$ cat src/rtl/dec_hazard_track.sv
// dec_hazard_track: DEC-stage tracker of in-flight destinations; forwards or pauses per read port.
// Forwarding muxes exist only with DEC_HAZARD_FWD_EN defined; otherwise any match pauses.
module dec_hazard_track #(
    parameter int DW       = 32,
    parameter int AW       = 5,
    parameter int NRP      = 2,
    parameter int DEPTH    = 3,
    parameter int LOAD_RDY = 1
) (
    input  logic               clk,
    input  logic               rstn,
    input  logic               i_issueVld,
    input  logic               i_regWe,
    input  logic               i_isLoad,
    input  logic [AW-1:0]      i_wa,
    input  logic [NRP*AW-1:0]  i_ra,
    input  logic [NRP*DW-1:0]  i_rfData,
    input  logic [DEPTH*DW-1:0] i_stgData,
    input  logic               i_hold,
    input  logic               i_flush,
    output logic               o_pause,
    output logic [NRP*DW-1:0]  o_rd,
    output logic [NRP-1:0]     o_fwdHit
);
    localparam int IW = (DEPTH > 1) ? $clog2(DEPTH) : 1;

    logic [DEPTH-1:0]         vld_q, vld_d, ld_q, ld_d;
    logic [DEPTH-1:0][AW-1:0] wa_q, wa_d;
    logic [NRP-1:0]           hit, rdy, port_pause;
    logic [NRP-1:0][IW-1:0]   idx;
    logic                     issue_ok;

    always_comb begin
        hit = '0;
        idx = '0;
        rdy = '0;
        for (int p = 0; p < NRP; p++) begin
            // scan oldest to youngest so the youngest match overwrites
            for (int k = DEPTH - 1; k >= 0; k--) begin
                if (vld_q[k] && wa_q[k] == i_ra[p*AW +: AW] && i_ra[p*AW +: AW] != '0) begin
                    hit[p] = 1'b1;
                    idx[p] = IW'(k);
                end
            end
            rdy[p] = hit[p] && (!ld_q[idx[p]] || int'(idx[p]) >= LOAD_RDY);
        end
    end

`ifdef DEC_HAZARD_FWD_EN
    always_comb begin
        port_pause = '0;
        o_fwdHit   = '0;
        o_rd       = i_rfData;
        for (int p = 0; p < NRP; p++) begin
            port_pause[p] = hit[p] & ~rdy[p];
            if (rdy[p]) begin
                o_fwdHit[p]       = 1'b1;
                o_rd[p*DW +: DW]  = i_stgData[int'(idx[p])*DW +: DW];
            end
        end
    end
`else
    logic unused_fwd;
    assign unused_fwd = ^{i_stgData, rdy};
    assign port_pause = hit;
    assign o_rd       = i_rfData;
    assign o_fwdHit   = '0;
`endif

    assign o_pause  = i_issueVld & (|port_pause);
    // a write to r0 never creates a hazard, so it enters as a bubble
    assign issue_ok = i_issueVld & i_regWe & ~o_pause & ~i_flush & (i_wa != '0);

    always_comb begin
        vld_d = vld_q;
        wa_d  = wa_q;
        ld_d  = ld_q;
        if (!i_hold) begin
            for (int k = 1; k < DEPTH; k++) begin
                vld_d[k] = vld_q[k-1];
                wa_d[k]  = wa_q[k-1];
                ld_d[k]  = ld_q[k-1];
            end
            vld_d[0] = issue_ok;
            wa_d[0]  = i_wa;
            ld_d[0]  = i_isLoad;
        end
    end

    always_ff @(posedge clk or negedge rstn) begin
        if (!rstn) begin
            vld_q <= '0;
            wa_q  <= '0;
            ld_q  <= '0;
        end else begin
            vld_q <= vld_d;
            wa_q  <= wa_d;
            ld_q  <= ld_d;
        end
    end
endmodule

$ cat config.mk
export PLATFORM = asap7
export DESIGN_NAME = dec_hazard_track
export DESIGN_NICKNAME = d
export VERILOG_FILES = /design/src/rtl/dec_hazard_track.sv
export SDC_FILE = /design/constraint.sdc
export NUM_CORES = 1
export LEC_CHECK = 0
export BUFFER_PORTS_ARGS = -buffer_cell BUFx3_ASAP7_75t_R
export CORE_AREA = 1.2 1.2 8.5 10.4
export CORNER = TC
export CTS_BUF_LIST = BUFx8_ASAP7_75t_R
export CTS_CLUSTER_DIAMETER = 40
export DETAILED_ROUTE_END_ITERATION = 7
export DIE_AREA = 0 0 9.7 11.6
export PLACE_DENSITY = 0.91
export SYNTH_ARGS = -nofsm -noshare
export SYNTH_HDL_FRONTEND = slang
export SYNTH_SLANG_ARGS = --single-unit
export TNS_END_PERCENT = 30
$ cat constraint.sdc
# times in ps, capacitances in fF
create_clock -name clk -period 490 [get_ports clk]
set_input_delay 49 -clock clk [delete_from_list [all_inputs] [get_ports clk]]
set_output_delay 49 -clock clk [all_outputs]
set_load 0.5 [all_outputs]
== Word-level counts from Yosys, hierarchy flattened ==
Cells that the tools add are included.
Word-level totals
  register bits after elaboration: 18
  bits in latches: 0
  memory bits (writable): 0
  memory bits (read-only): 0
  bits of input ports: 182
  word-level logic and storage cells: 39
  memories: 0
Cells by class
  $add $sub $neg: 0
  $mul: 0
  div/mod/pow operators: 0
  magnitude comparators: 0
  equal/unequal tests: 6
  shift operators: 0
  mux-type cells: 6
  bitwise gates (word level): 7
  reductions and logical operators: 16
Operator list (number)
  $eq 5x5->1: 6
  $reduce_bool 5->1: 3
  $logic_and 1x1->1: 12
  $mux 1: 6
  $and 1x1->1: 5
  $not 1->1: 2
  $reduce_or 2->1: 1

== Logic depth before layout (Yosys ltp) ==
Gate-level depths: netlist of the first run.
  depth in word-level cells: 12
  gate-level depth with buffers: 5
  gate-level depth less buffers: 5

== Least setup slack after synthesis of the first run ==
OpenSTA, ideal clock, no wires.
  path kind: flip-flop to output port
  start: register wa_q[9] (netlist name)
  end: output port o_pause
  arrival time: 212.8 ps
  required time: 441.0 ps
  setup slack: 228.2 ps
  stages on the path, launching flop included: 6
  path buffers: 0
  path through: DFFASRHQNx1 XOR2x2 AND4x1 AO32x1 AO21x1 OA21x2
On the way
  word-level cells in the longest chain between the ends: 7
  elaborated cells between the ends (all ways): 12
RTL lines
  from (decl): RTL line 28  | logic [DEPTH-1:0][AW-1:0] wa_q, wa_d;
  from (signal assigned): RTL line 97  | wa_q <= wa_d;
  $eq 5x5->1: RTL line 40  | if (vld_q[k] && wa_q[k] == i_ra[p*AW +: AW] && i_ra[p*AW +: AW] != '0) begin
  $logic_and 1x1->1 (2 in series): RTL line 40
  $mux 1 (2 in series): RTL line 40
  $reduce_or 2->1 (*): RTL line 70  | assign o_pause = i_issueVld & (|port_pause);
  $and 1x1->1 (*): RTL line 70
  to (decl): RTL line 21  | output logic o_pause,
Mark *: on every way between the ends. The rest lies on a longest branch, timed or not.

== Final worst setup path of the first run ==
Same ends and word-level chain as after synthesis.

==> results of run 1 <==
## power groups by stage
stage                     Clock [mW]  Sequential, mW  Combinational (mW)
final                         0.0419          0.0479              0.0374
after global routing          0.0431          0.0485              0.0393
after CTS                     0.0421          0.0481              0.0375
after detailed placement           0          0.0488              0.0373
after global placement             0          0.0486              0.0368
after floorplan                    0          0.0478              0.0377
## through the flow
| stage | total power, mW | utilization [%] | hold slack (ps) | setup WS (ps) | instance area [um2] |
|---|---|---|---|---|---|
| floorplan | 0.0855 | - | 27.8 | 228 | 23.5 |
| global placement | 0.0854 | 34.5 | 53.6 | 198 | 22.2 |
| detailed placement | 0.0861 | 34.5 | 54.3 | 198 | 22.2 |
| CTS | 0.128 | 35.6 | 6.46 | 148 | 22.9 |
| global route | 0.131 | 35.6 | 5.47 | 140 | 22.9 |
| finish | 0.127 | 35.6 | 4.82 | 148 | 22.9 |
## placed cells by master, fill, tap and decap left out, types with 7 or more instances in the layout
cell / count
XOR2x2: 25
AOI21x1: 9
AO21x1: 7
BUFx3: 21
INVx1: 9
TIEHIx1: 18
OA21x2: 11
NAND2x1: 8
AND2x2: 11
DFFASRHQNx1: 18
## area by class of cell
class / instances / area, um2 / share of cell area, %
timing repair buffer: 21 / 1.84 / 8.01
sequential: 18 / 6.82 / 29.7
inverter: 9 / 0.394 / 1.72
clock buffer: 4 / 0.700 / 3.05
tie: 20 / 0.875 / 3.81
tap: 66 / 1.92 / 8.39
multi-input combinational: 88 / 10.4 / 45.3
## final timing paths
| path | to | slack, ps |
|---|---|---|
| max in group asynchronous | wa_q[11] | 469 |
| max | o_pause | 148 |
| min reg2reg | vld_q[0] | 63 |
| min | vld_q[2] | 5 |
| max reg2reg | vld_q[0] | 253 |
| min in group clk | wa_q[0] | 24 |
## critical path, stage by stage, from the launching register on
cell and delay (ps):
DFFASRHQNx1 83, XOR2x2 43, AND4x1 30, AO32x1 26
AO21x1 25, OA21x2 24, BUFx3 16
## flip-flops by register name, summed over array words and instances (netlist names)
register	count
vld_q	3
wa_q	15
## metal layers
metal / global-route usage [%] / vias up / share of wire, %
M1: - / 467 / -
M2: 8.45 / 644 / 35
M3: 6.94 / 77 / 37
M4: 3.50 / 122 / 18
M5: 2.50 / 10 / 8.9
M6: 0.329 / 0 / 0.25
M7: 0 / - / 0
## synth_stat cells, types with 2 or more instances
cell / number / area share [%]
AO21x1: 7 / 2.7
NAND2x1: 8 / 3.1
DFFASRHQNx1: 18 / 30
OA21x2: 11 / 4.9
AND4x1: 6 / 2.7
XOR2x2: 25 / 18
AO32x1: 2 / 1.0
AOI21x1: 9 / 4.6
AND2x2: 11 / 4.2
INVx1: 9 / 1.7
BUFx2: 69 / 22
OR5x1: 2 / 1.0
## logic make-up after synthesis
kind of cell,after synthesis,share of synthesized area (%)
buf+inv,78,23.9
compound gates,31,14.5
simple gates,31,12.9
xor+xnor,26,18.3
flops,18,30.0
other cells,2,0.385
==> metrics.txt, run 1 <==
Combinational Power Share=29.4%; Post-Syn Instances=186; # Max-Cap Violations=0; ratio of cells with drive above 1 in the final layout=46.9%; Reg2Reg Launch Point=wa_q[9]; P_sw=0.0346 mW; wire length on M2=142 um; global-route total usage across every layer=4.31%; Skew-Pair Late Insertion Delay=45 ps; RSZ-0062 raised after global routing=no; M3 wire len=148 um; placed cells=222; CP Capture Type=primary output; GRT overflow=0; hpwl dp=335 um; Routed WL per cell=1.78 um; Setup Skew=1.94 ps; Layout Cells excl Fill=226; M4 wire len=74 um; antenna fix cells=0; Post-synth ARST share=100%; antenna viol nets, final=0; IO Port Bufs=21; Max Fclk=2930 MHz; FILL cells=289; I/O pin count=249; Top FF cell, synth=DFFASRHQNx1; DIE AREA=113 um2; DRC=0; CTS tree=done; worst slew pin tran=117 ps; Tmin final=342 ps; synth warn=1; Period Utilization, post-route=69.8%; clock sinks=18; deepest clock path buffer count=2; Core Region=64.5 um2; post-synthesis sequential area ratio=30.0%; critical path class=register to primary output; Leak Pwr=15.2 nW; vias in the first global route=1270; #FFs+latches synth=18; post-synth cell types=21; final setup fails=0; synthesized area=22.7 um2; via count=1320; path type of the worst min-delay path=input pin to asynchronous set/reset pin; # rows=33; crit path from=wa_q[9]; first-pass GRT wire length=629 um; Die Span Y=11.6 um; pin count of the biggest net entering global routing=26; Initial Utilization=35.3%; CP Launch Type=register; CTS resizes=0; Fin. Hold Viols=0; max-slew violations=0; Die Width=9.70 um; max_slew headroom=63.3%; peak supply drop=1260 uV; postcts setup bufs=0; clock share of power=32.9%; worst r2r path cells=5; final net count=343; clk slew on worst S/H paths=15 ps; Num CTS Buffers=3; crit path DAT=293 ps; DR vias/cell=5.84; DRT iter0 DRCs=26; gpl congestion=0.488; Int Power=0.0927 mW; Critical Path RT=441 ps; CTS hold repair buffers=0; CTS root buf=BUFx8; Reg power frac=37.7%; TritonRoute pass-1 iters=2; outcome=completed; Syn-to-layout area delta=0.963%; CTS HTree Levels=1; syn_area_per_cell=0.122 um2; setup TNS=0 ps; Total Wirelength=403 um; Sw Ratio=27.2%; power per cell area=5550 mW/mm2; Crit Path Max Fanout=5
Power figures use the tool's default switching activity.
==> run 2: changes to the inputs <==
ABC_AREA = 1   (was unset)
CORE_AREA = 1.2 1.2 9.3 11.4   (was 1.2 1.2 8.5 10.4)
DIE_AREA = 0 0 10.5 12.6   (was 0 0 9.7 11.6)
PLACE_DENSITY = 0.82   (was 0.91)
clock period = 301 ps   (was 490 ps; I/O delays follow)
==> run 2 against run 1 <==
Net effect:
- synthesized cell count is 5.9% higher
- sequential power is 61% higher
- highest routed layer unchanged
- via count is 3.8% higher
- critical path type unchanged
- final area is 11% higher
- power is 63% higher
- combinational power is 100% higher
- non-clock buffer count is 11 higher
- final cell count is 12% higher
- largest cell class unchanged
- first-iteration DRC count is 12% higher
==> metrics.txt, run 2 <==
most frequent cells in the layout=BUFx3 (30), NOR2x1 (19), XNOR2x2 (19), DFFASRHQNx1 (18), TIEHIx1 (18); crit path DAT=268 ps (-24 ps); most frequent cells after synthesis=BUFx2 (69), NOR2x1 (19), XNOR2x2 (19); DRC=0 (unchanged); Die Span Y=12.6 um (+8.6%); Overall Power=0.207 mW (+63%); Setup Skew=1.51 ps (-0.437 ps); reg2reg setup slack=66 ps (-188 ps); syn_area_per_cell=0.123 um2 (+0.84%); max-slew violations=0 (unchanged); # Max-Cap Violations=0 (unchanged); ratio of cells with drive above 1 in the final layout=38.3% (-8.5 points); pin count of the biggest net entering global routing=37 (+42%); vias in the first global route=1246 (-1.9%); most common cell after layout, fill and taps aside=BUFx3; Crit Path Max Fanout=3 (-2); Reg2Reg Launch Point=wa_q[3]; Fin. Hold Viols=0 (unchanged); clock sinks=18 (unchanged); wire length on M2=140 um (-1.4%); DIE AREA=132 um2 (+18%); max_slew headroom=65.4% (+2.1 points); worst r2r path cells=8 (+3); hpwl dp=340 um (+1.4%); Core Region=80.4 um2 (+25%); Syn-to-layout area delta=4.92%; # rows=37 (+12%); clk slew on worst S/H paths=13 ps (-2 ps); CP Capture Type=primary output; Leak Pwr=16.8 nW (+11%); Critical R2R Capture=vld_q[0]; final net count=364 (+6.1%); Critical Path RT=271 ps (-170 ps); worst slew pin tran=111 ps (-6.62 ps); peak supply drop=2530 uV (+100%); count leader, synth=BUFx2; CP Launch Type=register; Period Utilization, post-route=99.2%; gpl congestion=0.598 (+23%); Die Width=10.5 um (+8.2%); worst hold slack=2.36 ps (-2.46 ps); top area cells in the synthesized netlist=DFFASRHQNx1 (28%), BUFx2 (21%), XNOR2x2 (13%); CTS tree=done; Skew-Pair Late Insertion Delay=44 ps (about the same); TritonRoute pass-1 iters=3 (+1); setup TNS=0 ps (unchanged); #FFs+latches synth=18 (unchanged); IO Port Bufs=21 (unchanged); via count=1370 (+3.8%); M3 wire len=149 um (+0.68%); DR vias/cell=5.39 (-7.7%); path type of the worst min-delay path=input pin to asynchronous set/reset pin; power per cell area=8130 mW/mm2 (+47%); CTS HTree Levels=1 (unchanged); first-pass GRT wire length=629 um (unchanged); synthesized area=24.3 um2 (+6.8%); antenna fix cells=0 (unchanged); Top FF cell, synth=DFFASRHQNx1; max reg flops=15 (unchanged); post-synthesis sequential area ratio=28.1% (-1.9 points); largest registers=wa_q: 15 flops, vld_q: 3 flops; Synth top area share=28.1% (-1.9 points); Num CTS Buffers=3 (unchanged); Yosys top cell by area=DFFASRHQNx1; final setup fails=0 (unchanged); I/O pin count=249 (unchanged); DRT iter0 DRCs=29 (+12%); Layout Cells excl Fill=254 (+12%); Initial Utilization=30.2% (-5.1 points); M4 wire len=88 um (+19%); outcome=completed; Total Wirelength=415 um (+3.0%); GRT overflow=0 (unchanged); critical path class=register to primary output; synth warn=1 (unchanged); antenna viol nets, final=0 (unchanged); Post-synth ARST share=100% (unchanged); deepest clock path buffer count=2 (unchanged); CTS root buf=BUFx8; Max Fclk=3350 MHz; RSZ-0062 raised after global routing=yes; global-route total usage across every layer=3.74% (-0.57 points); Post-Syn Instances=197 (+5.9%); Tmin final=299 ps; Routed WL per cell=1.63 um (-8.4%); Top reg by flops=wa_q; placed cells=240 (+8.1%); post-synth cell types=21 (unchanged); top layer in use=M6
[run 2: cell count changes in the layout (fill, tap and decap cells not counted), sizes merged, moves of 9 or more]
cell | previous run | this run
XNOR2 | 1 | 30
XOR2 | 25 | 0
NOR2 | 0 | 20
AND2 | 11 | 1
BUF | 25 | 35
AOI21 | 9 | 0
NAND2 | 8 | 17
[run 2: worst max-delay path by stage]
| stage | from | endpoint | cells after the start |
|---|---|---|---|
| finish | wa_q[3] | o_pause | 8 |
| global route | wa_q[3] | o_pause | 8 |
| CTS | wa_q[4] | o_pause | 8 |
| detailed placement | wa_q[4] | o_pause | 8 |
| global placement | wa_q[4] | o_pause | 8 |
| floorplan | wa_q[4] | o_pause | 7 |
[run 2: cells by family (layout without fill, tap and decap cells)]
kind of cell | Yosys count | count (layout) | synth area share [%]
buffers and inverters | 77 | 42 | 22.3
AOI/OAI and AO/OA | 20 | 20 | 8.23
other | 2 | 20 | 0.360
and+or+nand+nor | 50 | 50 | 20.5
xor gates and xnor gates | 30 | 30 | 20.5
DFF | 18 | 18 | 28.1
[run 2: repair_timing]
item	in CTS	in global routing
resized for setup	0	1
setup buffers	8	2
setup endpoints to repair	1	1
pin swaps	6	2
hold buffers	1	0
endpoints found under the hold margin	18	0
[run 2: critical path, stage by stage, from the launching register on]
cell and delay [ps]:
DFFASRHQNx1 74, XNOR2x2 39, NOR3x1 12, NAND2x1 19
NAND2x1 11, OAI21x1 14, NAND2x1 16, AND2x4 24
BUFx6f 15
[run 2: routing by layer]
metal	up-vias	GRT usage, %
M1	479	-
M2	670	7.43
M3	121	5.55
M4	84	3.47
M5	16	2.30
M6	0	0.382
M7	-	0
[run 2: final cells by class]
class | count | area [um2]
clock buffers | 3 | 0.525
fillers | 380 | 54.9
inverters | 7 | 0.306
multi-input cells | 100 | 11.9
flip-flops and latches | 18 | 6.82
well taps | 74 | 2.16
tie cells | 20 | 0.875
repair buffers | 32 | 2.84
[run 2: where the power goes]
| part | leakage (nW) | internal [mW] | switching [mW] | total [mW] |
|---|---|---|---|---|
| sequential | 3.23 | 0.0669 | 0.0101 | 0.0770 |
| clock | 0.716 | 0.0339 | 0.0206 | 0.0545 |
| combinational | 12.9 | 0.0433 | 0.0324 | 0.0757 |
[run 2: through the flow]
step                setup WS, ps  instance area [um2]  utilization [%]
global route               -5.48                 25.5             31.7
CTS                        0.186                 25.2             31.4
detailed placement          38.3                 23.9             29.8
finish                      2.41                 25.5             31.7
global placement            37.9                 23.9             29.8
floorplan                   69.6                 25.1                -
